--- src/rtl/ps2_pkg.sv ---
// Shared PS/2 definitions: transmitter FSM states, command bytes and the
// odd-parity helper used when a command byte is latched.
package ps2_pkg;

  typedef enum logic [2:0] {
    IDLE      = 3'd0,
    INHIBIT   = 3'd1,
    START     = 3'd2,
    SHIFT     = 3'd3,
    ACK       = 3'd4,
    WAIT_IDLE = 3'd5
  } ps2_tx_state_t;

  localparam logic [7:0] PS2_CMD_SET_LEDS = 8'hED;
  localparam logic [7:0] PS2_CMD_RESET    = 8'hFF;
  localparam logic [7:0] PS2_RESP_ACK     = 8'hFA;

  // Odd parity: the 9-bit word {parity, data} always holds an odd number of ones.
  function automatic logic ps2_odd_parity(input logic [7:0] data);
    return ~^data;
  endfunction

endpackage

--- src/rtl/ps2_sync_edge.sv ---
// Two-flop synchronizer for the raw PS/2 clock and data lines plus a
// falling-edge detect on the synchronized clock. Reusable by the receive path.
module ps2_sync_edge (
  input  logic clk,
  input  logic rst,
  input  logic i_clk_raw,
  input  logic i_data_raw,
  output logic o_clk_sync,
  output logic o_data_sync,
  output logic o_clk_fall
);

  logic [1:0] r_clk_ff;
  logic [1:0] r_data_ff;
  logic       r_clk_prev;

  // Synchronizer chains and previous-clock register; reset to the idle-high
  // bus level so leaving reset never looks like a falling edge.
  always_ff @(posedge clk or posedge rst) begin
    if (rst) begin
      r_clk_ff   <= 2'b11;
      r_data_ff  <= 2'b11;
      r_clk_prev <= 1'b1;
    end else begin
      r_clk_ff   <= {r_clk_ff[0], i_clk_raw};
      r_data_ff  <= {r_data_ff[0], i_data_raw};
      r_clk_prev <= r_clk_ff[1];
    end
  end

  assign o_clk_sync  = r_clk_ff[1];
  assign o_data_sync = r_data_ff[1];
  assign o_clk_fall  = r_clk_prev & ~r_clk_ff[1];

endmodule

--- src/rtl/ps2_host_tx.sv ---
// PS/2 host-to-device transmitter: requests the bus (clock inhibit, start
// bit), shifts 8 data bits LSB-first, odd parity and stop on device clocks,
// checks the device ACK and reports done or error. Lines are open-drain and
// driven through output enables (1 = pull low).
//
// Handshake: tx_valid/tx_ready. A byte is accepted on a rising clk edge where
// tx_valid && tx_ready; tx_ready is high only while idle, tx_data is latched
// on accept, and tx_valid is ignored at every other time.
module ps2_host_tx
  import ps2_pkg::*;
#(
  parameter int INHIBIT_CYCLES = 12000,
  parameter int TIMEOUT_CYCLES = 2000000
) (
  input  logic          clk,
  input  logic          rst,
  input  logic [7:0]    tx_data,
  input  logic          tx_valid,
  output logic          tx_ready,
  output logic          tx_busy,
  output logic          tx_done,
  output logic          tx_error,
  input  logic          ps2_clk_in,
  input  logic          ps2_data_in,
  output logic          ps2_clk_oe,
  output logic          ps2_data_oe,
  output ps2_tx_state_t dbg_state
);

  localparam int IW = $clog2(INHIBIT_CYCLES + 1);
  localparam int TW = $clog2(TIMEOUT_CYCLES + 1);
  localparam logic [IW-1:0] INH_LAST = IW'(INHIBIT_CYCLES - 1);
  localparam logic [TW-1:0] TO_LAST  = TW'(TIMEOUT_CYCLES - 1);

  logic w_clk_sync;
  logic w_data_sync;
  logic w_clk_fall;

  ps2_sync_edge u_sync (
    .clk         (clk),
    .rst         (rst),
    .i_clk_raw   (ps2_clk_in),
    .i_data_raw  (ps2_data_in),
    .o_clk_sync  (w_clk_sync),
    .o_data_sync (w_data_sync),
    .o_clk_fall  (w_clk_fall)
  );

  ps2_tx_state_t r_state, w_state_d;
  logic [IW-1:0] r_inh_cnt, w_inh_cnt_d;
  logic [TW-1:0] r_to_cnt, w_to_cnt_d;
  logic [3:0]    r_bit_cnt, w_bit_cnt_d;
  logic [8:0]    r_shift, w_shift_d;     // {parity, data}; refilled with 1s
  logic          r_clk_oe, w_clk_oe_d;
  logic          r_data_oe, w_data_oe_d;
  logic          r_done, w_done_d;
  logic          r_error, w_error_d;
  logic          r_tx_ready, r_tx_busy;

  // State, counters, shift register and all outputs registered together so
  // every output changes on the same edge as the state it belongs to.
  always_ff @(posedge clk or posedge rst) begin
    if (rst) begin
      r_state    <= IDLE;
      r_inh_cnt  <= '0;
      r_to_cnt   <= '0;
      r_bit_cnt  <= '0;
      r_shift    <= '0;
      r_clk_oe   <= 1'b0;
      r_data_oe  <= 1'b0;
      r_done     <= 1'b0;
      r_error    <= 1'b0;
      r_tx_ready <= 1'b1;
      r_tx_busy  <= 1'b0;
    end else begin
      r_state    <= w_state_d;
      r_inh_cnt  <= w_inh_cnt_d;
      r_to_cnt   <= w_to_cnt_d;
      r_bit_cnt  <= w_bit_cnt_d;
      r_shift    <= w_shift_d;
      r_clk_oe   <= w_clk_oe_d;
      r_data_oe  <= w_data_oe_d;
      r_done     <= w_done_d;
      r_error    <= w_error_d;
      r_tx_ready <= (w_state_d == IDLE);
      r_tx_busy  <= (w_state_d != IDLE);
    end
  end

  // Next-state and next-output logic; timeout is checked before any edge so
  // it wins over a coincident falling clock.
  always_comb begin
    w_state_d   = r_state;
    w_inh_cnt_d = r_inh_cnt;
    w_to_cnt_d  = r_to_cnt;
    w_bit_cnt_d = r_bit_cnt;
    w_shift_d   = r_shift;
    w_clk_oe_d  = 1'b0;
    w_data_oe_d = 1'b0;
    w_done_d    = 1'b0;
    w_error_d   = 1'b0;

    case (r_state)
      IDLE: begin
        if (tx_valid && r_tx_ready) begin
          w_shift_d   = {ps2_odd_parity(tx_data), tx_data};
          w_inh_cnt_d = '0;
          w_bit_cnt_d = '0;
          w_clk_oe_d  = 1'b1;
          w_state_d   = INHIBIT;
        end
      end

      INHIBIT: begin
        w_clk_oe_d = 1'b1;
        if (r_inh_cnt == INH_LAST) begin
          w_data_oe_d = 1'b1;
          w_state_d   = START;
        end else begin
          w_inh_cnt_d = r_inh_cnt + 1'b1;
        end
      end

      START: begin
        // Release the clock, keep data low as the start bit.
        w_data_oe_d = 1'b1;
        w_to_cnt_d  = '0;
        w_bit_cnt_d = '0;
        w_state_d   = SHIFT;
      end

      SHIFT: begin
        w_data_oe_d = r_data_oe;
        if (r_to_cnt == TO_LAST) begin
          w_data_oe_d = 1'b0;
          w_error_d   = 1'b1;
          w_state_d   = IDLE;
        end else begin
          w_to_cnt_d = r_to_cnt + 1'b1;
          if (w_clk_fall) begin
            // Falls 1-9 present data then parity; fall 10 sees the 1s shifted
            // in behind them and so releases the line for the stop bit.
            w_data_oe_d = ~r_shift[0];
            w_shift_d   = {1'b1, r_shift[8:1]};
            w_bit_cnt_d = r_bit_cnt + 1'b1;
            if (r_bit_cnt == 4'd9) begin
              w_state_d = ACK;
            end
          end
        end
      end

      ACK: begin
        if (r_to_cnt == TO_LAST) begin
          w_error_d = 1'b1;
          w_state_d = IDLE;
        end else begin
          w_to_cnt_d = r_to_cnt + 1'b1;
          if (w_clk_fall) begin
            if (!w_data_sync) begin
              w_state_d = WAIT_IDLE;
            end else begin
              w_error_d = 1'b1;
              w_state_d = IDLE;
            end
          end
        end
      end

      WAIT_IDLE: begin
        if (r_to_cnt == TO_LAST) begin
          w_error_d = 1'b1;
          w_state_d = IDLE;
        end else begin
          w_to_cnt_d = r_to_cnt + 1'b1;
          if (w_clk_sync && w_data_sync) begin
            w_done_d  = 1'b1;
            w_state_d = IDLE;
          end
        end
      end

      default: begin
        w_state_d = IDLE;
      end
    endcase
  end

  assign tx_ready    = r_tx_ready;
  assign tx_busy     = r_tx_busy;
  assign tx_done     = r_done;
  assign tx_error    = r_error;
  assign ps2_clk_oe  = r_clk_oe;
  assign ps2_data_oe = r_data_oe;
  assign dbg_state   = r_state;

endmodule

--- config.mk ---
export PLATFORM = asap7
export DESIGN_NAME = ps2_host_tx
export DESIGN_NICKNAME = d
export VERILOG_FILES = /design/src/rtl/ps2_pkg.sv /design/src/rtl/ps2_sync_edge.sv /design/src/rtl/ps2_host_tx.sv
export SDC_FILE = /design/constraint.sdc
export NUM_CORES = 1
export LEC_CHECK = 0
export BUFFER_PORTS_ARGS = -buffer_cell BUFx2_ASAP7_75t_R
export CAP_MARGIN = 20
export CORE_MARGIN = 1.2
export CORE_UTILIZATION = 40
export CORNER = TC
export DETAILED_ROUTE_END_ITERATION = 16
export GPL_TIMING_DRIVEN = 0
export MAX_ROUTING_LAYER = M5
export PLACE_DENSITY = 0.67
export SLEW_MARGIN = 20
export SYNTH_ARGS = -nofsm -noshare
export SYNTH_HDL_FRONTEND = slang
export SYNTH_HIERARCHICAL = 1
export SYNTH_MINIMUM_KEEP_SIZE = 0
export SYNTH_SLANG_ARGS = --single-unit
--- constraint.sdc ---
# times in ps, capacitances in fF
create_clock -name clk -period 470 [get_ports clk]
set_input_delay 23.5 -clock clk [delete_from_list [all_inputs] [get_ports clk]]
set_output_delay 23.5 -clock clk [all_outputs]
set_load 10 [all_outputs]
=== Word level (Yosys, flattened, before mapping) ===
Cells that the tools add are included.

* Add/subtract/negate cells: 3
* Multipliers: 0
* Divide/modulo/power cells: 0
* Order comparisons: 0
* Equality and inequality tests: 14
* Shifts and indexed selects: 0
* Multiplexer cells: 38
* Bitwise logic cells: 3
* Reductions and logical operators: 16

{| class="wikitable"
|+ Operator list
! operator !! number
|-
| 21-bit one-hot mux with 2 select lines || 1
|-
| 3-bit two-way mux || 10
|-
| 14-bit two-way mux || 2
|-
| 14-bit one-hot mux with 2 select lines || 1
|-
| 9-bit two-way mux || 3
|-
| 21-bit by 1-bit adder with 21-bit output (second input constant) || 1
|-
| 21-bit == test (second input constant) || 1
|-
| 21-bit two-way mux || 1
|-
| 3-bit one-hot mux with 6 select lines || 1
|-
| 9-bit one-hot mux with 2 select lines || 1
|-
| 14-bit by 1-bit adder with 14-bit output (second input constant) || 1
|-
| 14-bit == test (second input constant) || 1
|-
| 4-bit two-way mux || 3
|-
| 4-bit one-hot mux with 3 select lines || 1
|-
| 1-bit two-way mux || 11
|-
| 2-bit inequality test (second input constant) || 4
|-
| 4-bit AND reduction || 2
|-
| 8-bit XNOR reduction || 1
|-
| 3-bit by 2-bit == test with 1-bit output (second input constant) || 2
|-
| 3-bit == test (second input constant) || 2
|-
| 3-bit zero test || 2
|-
| 2-bit nonzero test || 3
|-
| 3-bit nonzero test || 2
|-
| 4-bit by 1-bit adder with 4-bit output (second input constant) || 1
|-
| 13 further kinds || 16
|}

* Flip-flop bits (word level): 62
* Latch bits: 0
* Bits in writable memories: 0
* Bits in read-only memories: 0
* Input port bits: 13
* Output and inout bits: 9
* Word-level logic and storage cells: 88
* Memories kept: 0

=== Logic depth before layout (Yosys ltp) ===
Gate-level depths: netlist of the first run.

* Depth after elaboration: 6
* Gate-level depth with buffers: 9

=== Modules after synthesis ===
Netlist of the first run, hierarchy kept.

{| class="wikitable"
|+ Modules (own cells, without submodules)
! module !! instances !! cells each !! area an instance (µm²) !! sequential area each (µm²)
|-
| ps2_host_tx || 1 || 331 || 47.225 || 21.608
|-
| ps2_sync_edge || 1 || 12 || 2.347 || 1.895
|}

=== Worst setup path after synthesis of the first run ===
Ideal clock, no wire load.

* Kind: reg-to-reg
* Start: register r_to_cnt[1]
* End: register r_to_cnt[19]
* Setup time: 19.9 ps
* Arrival: 353.6 ps
* Data required time: 450.1 ps
* Slack: 96.4 ps
* Cell stages (with the launch flop): 8
* Buffers on the path: 1
* Clock period less this slack: 373.6 ps
* Path through: DFFASRHQNx1 OR5x1 OR5x1 BUFx3 OR4x1 OR4x1 OAI21x1 AND3x2

* Longest elaborated chain between the ends: 3
* Elaborated cells on any way between the ends: 6

{| class="wikitable"
|+ Ends and longest elaborated chain
! element !! line !! RTL
|-
| from (decl) || ps2_host_tx.sv:51 || <nowiki>logic [TW-1:0] r_to_cnt, w_to_cnt_d;</nowiki>
|-
| from (signal assigned) || ps2_host_tx.sv:78 || <nowiki>r_to_cnt <= w_to_cnt_d;</nowiki>
|-
| 21-bit by 1-bit adder with 21-bit output / 21-bit == test (equally long branches) || - ||
|-
| 21-bit two-way mux / 2-bit inequality test (equally long branches) || - ||
|-
| 21-bit one-hot mux with 2 select lines / 2-bit AND reduction (equally long branches) || - ||
|}

Several ways; a longest one is shown, not always the timed one. The select of a mux whose other input is x is not followed.
A chain may end at the register's enable or synchronous reset.

=== Worst setup path after layout of the first run ===
Ends and elaborated chain as after synthesis.

==> metrics.txt, run 1 <==
run status completed; Switch Pwr between 100 and 150 uW; worst-path cell chain OR5x1, OR5x1, BUFx3, OR4x1, OR4x1, OAI21x1, AND3x2; FF-to-FF Start r_to_cnt[1]; worst reg-to-reg setup slack about 72 ps; FFs w/ async S/R, synth 1.00; CTS tree built; wire per inst approximately 1.6 um; WP buf/inv 1; CP top delay family simple AND/OR/NAND/NOR gates; largest family of logic cells by synthesized area simple AND/OR/NAND/NOR gates; Seq cells post-synth slightly above 60; die width between 10 and 15 um; # fillers 639; final WL a little under 900 um; GR Util All Layers 0.0799; startpoint types register; grt total ovfl 0; sequential power share 0.440; nets about 460; CP endpoint kind register; largest net degree at the start of global routing 24; initial core utilization 0.415; slew at the pin closest to its max-slew limit 98.5 ps; reg2reg end r_to_cnt[19]; M4 WL 50 um; worst endpoint required time between 500 and 600 ps; Synth cell types 29; first-pass detailed-route iteration total 4; root buffer cell BUFx4; CTS clk-pin slew, worst paths 21 ps; Comb power frac 0.225; initial drt markers 81; drt drc 0; CP peak stage delay around 80 ps; detailed placement HPWL approximately 630 um; first-pass GRT wire length about 1500 um; total core area 120 um^2; share of the synthesized area in the top cell type 0.474; cells on worst reg2reg path 7; GPL Wtd Cong about 0.60; # port buffers 21; Sink Count between 60 and 70; post-synthesis simple-gate area fraction 0.229; Fmax ~2.5 GHz; arrival time at the worst endpoint roughly 440 ps; H-tree depth 3; vias in the first global route roughly 3200; XOR/XNOR share of the synthesized area 0.0388; clock latency on the worst-skew pair about 62 ps; Critical Path Slowest Stage Cell DFFASRHQNx1; maximum VDD drop about 0.0036 V; end of the critical path r_to_cnt[19]; CP Class reg2reg; sequential area share after synthesis 0.474; max cap viols 0; Vias/cell 6.52; Power Dens Cells 5940 nW/um^2; clk_skew approximately 3.7 ps; setup bufs post-CTS 0; Slew Limit Fails 0; Antenna Cells 0; internal power around 240 uW; switching share of power 0.316; Ports 22; crit-path max FO 8; Area contributors post-synth DFFASRHQNx1 47%, OAI21x1 5.2%, OR3x1 5.1%; largest area contributor in the netlist DFFASRHQNx1; WP depth 7; Inserted Clock Buffers 9; Area growth syn-to-layout 18.8%; Tmin final roughly 400 ps; setup_tns 0 ps; die height approximately 14 um; Mapped Cells around 340; mean post-synth cell area about 0.14 um^2; number of routed nets with antenna violations 0; CTS max path bufs 2; synth warn 33; synthesized area ~50 um^2; RSZ-0062 raised after global routing no; routed length on M3 between 400 and 500 um; most frequent cells in the layout 62 x DFFASRHQNx1, 62 x TIEHIx1, 42 x BUFx2; compound-gate portion of the synthesized area 0.199; full die area ~180 um^2; Clock Power Share 0.335; fraction of layout cells with a size suffix above 1 0.278; Setup-failing EPs final 0; final core utilization 0.492; vias post-DR approximately 3400; FP Rows 40; Hold Crit Class in2reg; crit share post-route 0.847; adder-cell share of the synthesized area 0; final hold vios 0; most used flip-flop cell after synthesis DFFASRHQNx1; wire length on M2 about 370 um; Rel. slew slack 0.692; Worst Setup SP r_to_cnt[1]; Pleak approximately 45 nW
[kinds of logic after synthesis]
| logic type | Yosys count |
|---|---|
| AOI/OAI and AO/OA | 91 |
| and+or+nand+nor | 123 |
| DFF | 62 |
| xor gates and xnor gates | 12 |
| buffers and inverters | 53 |
| other | 2 |
[routing by layer]
metal	global-route usage	vias up	share of wire
M5	0.0189	0	0.022
M7	-	-	0
M6	-	0	0
M3	0.119	148	0.50
M4	0.0188	27	0.057
M2	0.143	1943	0.42
M1	-	1331	-
[stage by stage]
| step | std cells | power, mW | area (um^2) | hold slack [ps] | worst slack [ps] |
|---|---|---|---|---|---|
| after floorplan | 403 | 0.223 | 52.2 | 13.1 | 96.4 |
| after global placement | 504 | 0.232 | 56.1 | 28.9 | 78.1 |
| after detailed placement | 506 | 0.235 | 56.6 | 29.1 | 76.4 |
| after CTS | 529 | 0.352 | 58.9 | 3.96 | 73.7 |
| after global routing | 529 | 0.363 | 58.9 | 2.87 | 63.6 |
| final | 529 | 0.350 | 58.9 | 5.59 | 72.1 |
[power groups by stage]
stage / Combinational (mW) / Clock [mW] / Sequential (mW)
after global routing: 0.0833 / 0.124 / 0.155
final: 0.0788 / 0.117 / 0.154
after floorplan: 0.0687 / 0 / 0.155
after detailed placement: 0.0774 / 0 / 0.157
after CTS: 0.0788 / 0.119 / 0.154
after global placement: 0.0751 / 0 / 0.157
[registers in the layout (all words and copies together) (netlist names), 2 cells and up]
| register | count |
|---|---|
| u_sync/r_clk_ff | 2 |
| r_to_cnt | 21 |
| r_inh_cnt | 14 |
| r_shift | 9 |
| dbg_state | 3 |
| u_sync/r_data_ff | 2 |
| r_bit_cnt | 4 |
[worst min path at each step]
| stage | cells past startpoint | endpoint | slack [ps] | from |
|---|---|---|---|---|
| CTS | 4 | r_shift[0] | 4 | tx_data[0] |
| floorplan | 0 | u_sync/r_clk_ff[0] | 13 | ps2_clk_in |
| global placement | 1 | u_sync/r_data_ff[0] | 29 | ps2_data_in |
| finish | 4 | r_shift[2] | 6 | tx_data[2] |
| detailed placement | 1 | u_sync/r_clk_ff[0] | 29 | ps2_clk_in |
| global route | 4 | r_shift[2] | 3 | tx_data[2] |
[final cells by class]
type | count | area [um^2] | area share
sequential | 62 | 23.5 | 0.399
clock buffer | 13 | 1.55 | 0.0263
tie | 62 | 2.71 | 0.0461
inverter | 39 | 1.76 | 0.0300
buffer | 14 | 1.11 | 0.0188
tap | 80 | 2.33 | 0.0396
timing repair buffer | 31 | 2.61 | 0.0443
clock inverter | 2 | 0.175 | 0.00297
multi-input combinational | 226 | 23.1 | 0.393
[worst reg2reg max path, stage by stage (launching register included)]
cell and delay (ps):
DFFASRHQNx1 79, OR5x1 67, OR5x1 52, BUFx3 27
OR4x1 59, OR4x1 52, OAI21x1 15, AND3x2 30
[timing repair]
item | in CTS | in global routing
hold buffers | 8 | 0
gates resized for setup | 0 | 0
endpoints found under the hold margin | 24 | 0
[synthesized netlist by cell type (4+ instances only)]
cell type,number
DFFASRHQNx1,62
INVx1,38
OR3x1,29
OAI21x1,22
AO21x1,21
AND3x1,20
NAND2x1,20
OA211x2,16
AOI21x1,13
OA21x2,13
OR4x1,13
BUFx2,12
AND2x2,10
NOR2x1,10
OR2x2,10
XNOR2x2,8
OR5x1,5
XOR2x2,4
Note: power is estimated with default switching activity, not from simulation.
==> run 2: changes to the inputs <==
clock period = 400 ps   (was 470 ps; I/O delays follow)
==> metrics.txt, run 2 (synthesized netlist as in run 1, its figures left out) <==
clock latency on the worst-skew pair 62 ps (about the same); Fmax 2.53 GHz (+0.85%); final hold vios 0 (unchanged); worst endpoint required time 445 ps (-70 ps); final core utilization 0.495 (+0.00293); H-tree depth 3 (unchanged); Rel. slew slack 0.692 (about the same); switching share of power 0.316 (+0.000453); crit share post-route 0.986 (+0.140); Tmin final 395 ps (-3.36 ps); Largest Register r_to_cnt; CP dominant cell by count OR5x1; maximum VDD drop 0.00422 V (+17%); Ports 22 (unchanged); worst-path cell chain BUFx6f, OR5x1, OR5x1, BUFx3, OR4x2, OR4x1, OAI21x1, AND3x2; full die area 183 um^2 (unchanged); arrival time at the worst endpoint 439 ps (-3 ps); Sink Count 62 (unchanged); drt drc 0 (unchanged); grt total ovfl 0 (unchanged); Slew Limit Fails 0 (unchanged); clk_skew 3.62 ps (-0.0445 ps); initial drt markers 79 (-2.5%); die width 13.5 um (unchanged); initial core utilization 0.415 (unchanged); Area growth syn-to-layout 19.5%; max cap viols 0 (unchanged); max reg flops 21 (unchanged); Hold Crit Class in2reg; RSZ-0062 raised after global routing no; crit-path max FO 8 (unchanged); wire per inst 1.64 um (about the same); root buffer cell BUFx4; CTS max path bufs 2 (unchanged); setup_tns 0 ps (unchanged); final WL 876 um (+0.69%); Critical Path Slowest Stage Cell DFFASRHQNx1; total core area 120 um^2 (unchanged); Setup-failing EPs final 0 (unchanged); die height 13.5 um (unchanged); detailed placement HPWL 628 um (unchanged); vias in the first global route 3172 (unchanged); biggest regs r_to_cnt: 21 flops, r_inh_cnt: 14 flops, r_shift: 9 flops; Vias/cell 6.45 (-1.1%); most frequent cells in the layout 62 x DFFASRHQNx1, 62 x TIEHIx1, 43 x BUFx2; CP Class reg2reg; Antenna Cells 0 (unchanged); nets 462 (+0.87%); startpoint types register; Design Power 411 uW (+18%); pre-CTS WS 6.36 ps (-70.0 ps); CP endpoint kind register; vias post-DR 3438 (-0.32%); GR Util All Layers 0.0799 (unchanged); number of routed nets with antenna violations 0 (unchanged); # fillers 643 (+0.63%); CTS tree built; Inserted Clock Buffers 9 (unchanged); CP peak stage delay 62 ps (-17 ps); CTS clk-pin slew, worst paths 21 ps (about the same); # port buffers 21 (unchanged); run status completed; Pleak 45.4 nW (+1.7%); largest net degree at the start of global routing 24 (unchanged); Power Dens Cells 6950 nW/um^2 (+17%); Clock Power Share 0.335 (about the same); FP Rows 40 (unchanged); Switch Pwr 130 uW (+18%); internal power 281 uW (+18%); first-pass detailed-route iteration total 4 (unchanged); first-pass GRT wire length 1460 um (unchanged); Comb power frac 0.226 (about the same); fraction of layout cells with a size suffix above 1 0.287 (+0.00858); slew at the pin closest to its max-slew limit 98.6 ps (+0.103 ps); Final WS setup 5.50 ps (-66.6 ps); sequential power share 0.439 (about the same); GPL Wtd Cong 0.605 (unchanged)
## run 2: changes by cell type in the layout (fill, tap and decap cells not counted), sizes merged
| cell | previous run | this run |
|---|---|---|
| BUF | 58 | 62 |
## run 2: layout make-up
cell class / count / area (um^2) / area share
inverter: 39 / 1.76 / 0.0298
tap: 80 / 2.33 / 0.0394
multi-input combinational: 226 / 23.1 / 0.391
buffer: 14 / 1.11 / 0.0187
clock inverter: 2 / 0.175 / 0.00295
sequential: 62 / 23.5 / 0.397
timing repair buffer: 35 / 2.95 / 0.0497
tie: 62 / 2.71 / 0.0458
clock buffer: 13 / 1.55 / 0.0261
## run 2: stage by stage
step	hold WS, ps	area [um^2]	std cells
3_5_place_dp	25.6	56.6	506
4_1_cts	0.462	58.9	529
2_1_floorplan	9.62	52.2	403
5_1_grt	0.0290	59.2	533
6_report	2.26	59.2	533
3_3_place_gp	25.4	56.1	504
## run 2: path summary, 6_finish.rpt
check	slack (ps)	start	endpoint	cells after the start
hold / removal	2	tx_data[1]	r_shift[1]	4
max in group asynchronous	296	rst	tx_ready	5
setup / recovery	5	r_to_cnt[0]	r_to_cnt[19]	8
min in group asynchronous	6	rst	u_sync/r_clk_ff[0]	4
hold reg to reg	45	u_sync/r_clk_ff[0]	u_sync/r_clk_ff[1]	1
setup reg to reg	5	r_to_cnt[0]	r_to_cnt[19]	8
## run 2: worst max-delay path: cells and delay by family, from the launching register on
kind | cells | cell delay [ps]
AOI/OAI and AO/OA | 1 | 15
buffers and inverters | 2 | 53
DFF | 1 | 62
and+or+nand+nor | 5 | 244
## run 2: power by group through the flow
stage | sequential, mW | combinational [mW] | clock, mW
final | 0.181 | 0.0928 | 0.138
after CTS | 0.181 | 0.0925 | 0.140
after detailed placement | 0.185 | 0.0909 | 0
after floorplan | 0.182 | 0.0807 | 0
after global placement | 0.184 | 0.0882 | 0
after global routing | 0.182 | 0.0980 | 0.146
## run 2: per-layer routing
metal  global-route usage  vias to the layer above  wire, um
M4                 0.0188                       21        56
M1                      -                     1339         -
M6                      -                        0         0
M5                 0.0189                        0        17
M2                  0.143                     1931       366
M3                  0.119                      147       435
M7                      -                        -         0
## run 2: timing repair
action	in CTS	in global routing
endpoints found under the setup margin	0	1
setup buffers	0	3
hold endpoints to repair	24	1
resized for setup	0	1
hold buffers	8	1
==> run 3: changes to the inputs <==
ABC_AREA = 1   (was not set)
SYNTH_HIERARCHICAL = not set   (was 1)
SYNTH_MINIMUM_KEEP_SIZE = not set   (was 0)
==> metrics.txt, run 3 <==
first-pass detailed-route iteration total 4 (unchanged); CTS tree built; Largest Register r_to_cnt; # port buffers 21 (unchanged); Post-Layout Cell Count 661 (+24%); Hold Crit Class in2reg; sequential area share after synthesis 0.377 (-0.0973); largest net degree at the start of global routing 36 (+50%); initial core utilization 0.413 (-0.00130); Sink Count 62 (unchanged); number of routed nets with antenna violations 0 (unchanged); CP Class reg2reg; Inserted Clock Buffers 9 (unchanged); final WL 1010 um (+16%); grt total ovfl 0 (unchanged); crit-path max FO 10 (+2); Hold Path Depth 4 (unchanged); GPL Wtd Cong 0.565 (-6.6%); max reg flops 21 (unchanged); Area growth syn-to-layout 15.5%; FP Rows 45 (+13%); final hold vios 0 (unchanged); max cap viols 0 (unchanged); setup_tns 0 ps (unchanged); Slew Limit Fails 0 (unchanged); design area 72.0 um^2 (+22%); Tmin final 321 ps (-73.1 ps); CTS max path bufs 2 (unchanged); Seq cells post-synth 62 (unchanged); RSZ-0062 raised after global routing no; Synth cell types 34 (+17%); count leader, synth INVx1; drt drc 0 (unchanged); setup bufs post-CTS 0 (unchanged); Setup-failing EPs final 0 (unchanged); Pleak 59.8 nW (+32%); Vias/cell 6.02 (-6.6%); clk_skew 4.02 ps (+0.399 ps); Mapped Cells 464 (+35%); most frequent cells in the layout 67 x INVx1, 62 x DFFASRHQNx1, 62 x TIEHIx1; Power Dens Cells 3890 nW/um^2 (-44%); die width 14.9 um (+10%); synth warn 1 (-97%); vias in the first global route 3916 (+23%); most used flip-flop cell after synthesis DFFASRHQNx1; total core area 151 um^2 (+26%); startpoint types register; detailed placement HPWL 778 um (+24%); die height 14.9 um (+10%); crit share post-route 0.804 (-0.183); wire per inst 1.53 um (-6.7%); nets 580 (+26%); full die area 222 um^2 (+21%); largest area contributor in the netlist DFFASRHQNx1; Antenna Cells 0 (unchanged); commonest non-fill, non-tap cell in the layout INVx1; slew at the pin closest to its max-slew limit 92.8 ps (-5.75 ps); root buffer cell BUFx4; Ports 22 (unchanged); fraction of layout cells with a size suffix above 1 0.257 (-0.0295); biggest regs r_to_cnt: 21 flops, r_inh_cnt: 14 flops, r_shift: 9 flops; Hold WS 4.54 ps (+2.29 ps); Fmax 3.11 GHz (+23%); clock latency on the worst-skew pair 63 ps (about the same); Area contributors post-synth DFFASRHQNx1 38%, NOR2x1 7.7%, NAND2x1 5.9%; first-pass GRT wire length 1750 um (+20%); maximum VDD drop 0.00158 V (-62%); initial drt markers 59 (-25%); FFs w/ async S/R, synth 1.00 (unchanged); top post-synthesis cells by count 68 x INVx1, 62 x DFFASRHQNx1, 55 x NOR2x1; GR Util All Layers 0.0771 (-0.00276); DP Area 69.5 um^2 (+23%); arrival time at the worst endpoint 364 ps (-75 ps); synthesized area 62.4 um^2 (+26%); Design Power 280 uW (-32%); Placed Cells 637 (+26%); run status completed; cells on worst reg2reg path 8 (unchanged); share of the synthesized area in the top cell type 0.377 (-0.0973); mean post-synth cell area 0.134 um^2 (-7.0%); CTS clk-pin slew, worst paths 22 ps (about the same); CP endpoint kind register; H-tree depth 3 (unchanged); Rel. slew slack 0.710 (+0.0180); worst endpoint required time 442 ps (-2 ps); vias post-DR 3982 (+16%)
==> run 3: cell types whose count changed after synthesis, sizes merged, moves of 9 or more <==
cell	before	now
OA211	16	0
AOI21	13	26
OR3	29	10
NOR2	11	65
OR2	10	1
AND2	10	24
NAND2	20	48
INV	39	79
XOR2	4	13
OR4	13	0
NOR3	1	17
==> run 3: logic make-up (layout without fill, tap and decap cells) <==
family,count (synthesis),in the layout,synth area share
other,1,62,0.000701
buffers and inverters,93,139,0.0835
AO/OA/AOI/OAI,93,93,0.169
XOR/XNOR,19,19,0.0489
AND/OR/NAND/NOR,196,196,0.321
flip-flops,62,62,0.377
==> run 3: timing repair <==
action / in CTS / in global routing
gates resized for setup: 0 / 0
hold buffers: 9 / 0
hold endpoints to repair: 30 / 0
==> run 3: metrics by stage <==
stage	util	setup WS (ps)
after floorplan	-	87.9
after global placement	0.459	40.2
after detailed placement	0.461	78.2
after CTS	0.477	79.0
after global routing	0.477	66.8
final	0.477	78.6
==> run 3: worst paths after layout <==
check                                endpoint                from  slack, ps
max                               r_to_cnt[1]         r_to_cnt[0]         79
min                                r_shift[2]          tx_data[2]          5
max reg2reg                       r_to_cnt[1]         r_to_cnt[0]         79
min reg2reg                u_sync.r_clk_ff[1]  u_sync.r_clk_ff[0]         47
max in group asynchronous            tx_ready                 rst        297
min in group asynchronous         r_to_cnt[8]                 rst          9
==> run 3: routing by layer <==
metal  global-route usage  vias to the layer above  routed length [um]
M2                  0.129                     2237                 428
M5                 0.0185                        0                  29
M3                  0.121                      115                 509
M6                      -                        0                   0
M1                      -                     1608                   -
M7                      -                        -                   0
M4                 0.0200                       22                  46
==> run 3: power breakdown <==
part	switching, mW	internal [mW]
Combinational	0.0134	0.00934
Sequential	0.000355	0.112
Clock	0.0653	0.0796
==> run 3: final cells by class <==
type | instances | area [um^2]
timing repair buffer | 31 | 2.51
inverter | 79 | 3.73
sequential | 62 | 23.5
multi-input combinational | 308 | 33.6
tap | 90 | 2.62
clock buffer | 13 | 1.68
clock inverter | 2 | 0.146
fill | 770 | 78.9
buffer | 14 | 1.50
tie | 62 | 2.71
==> run 3: worst max-delay path: stages, from the launching register on <==
cell and delay [ps]:
DFFASRHQNx1 82, NOR2x2 27, NAND2x2 32, NOR3x1 39, AOI21x1 26, BUFx6f 29, INVx2 19, OR3x1 34
OAI21x1 10
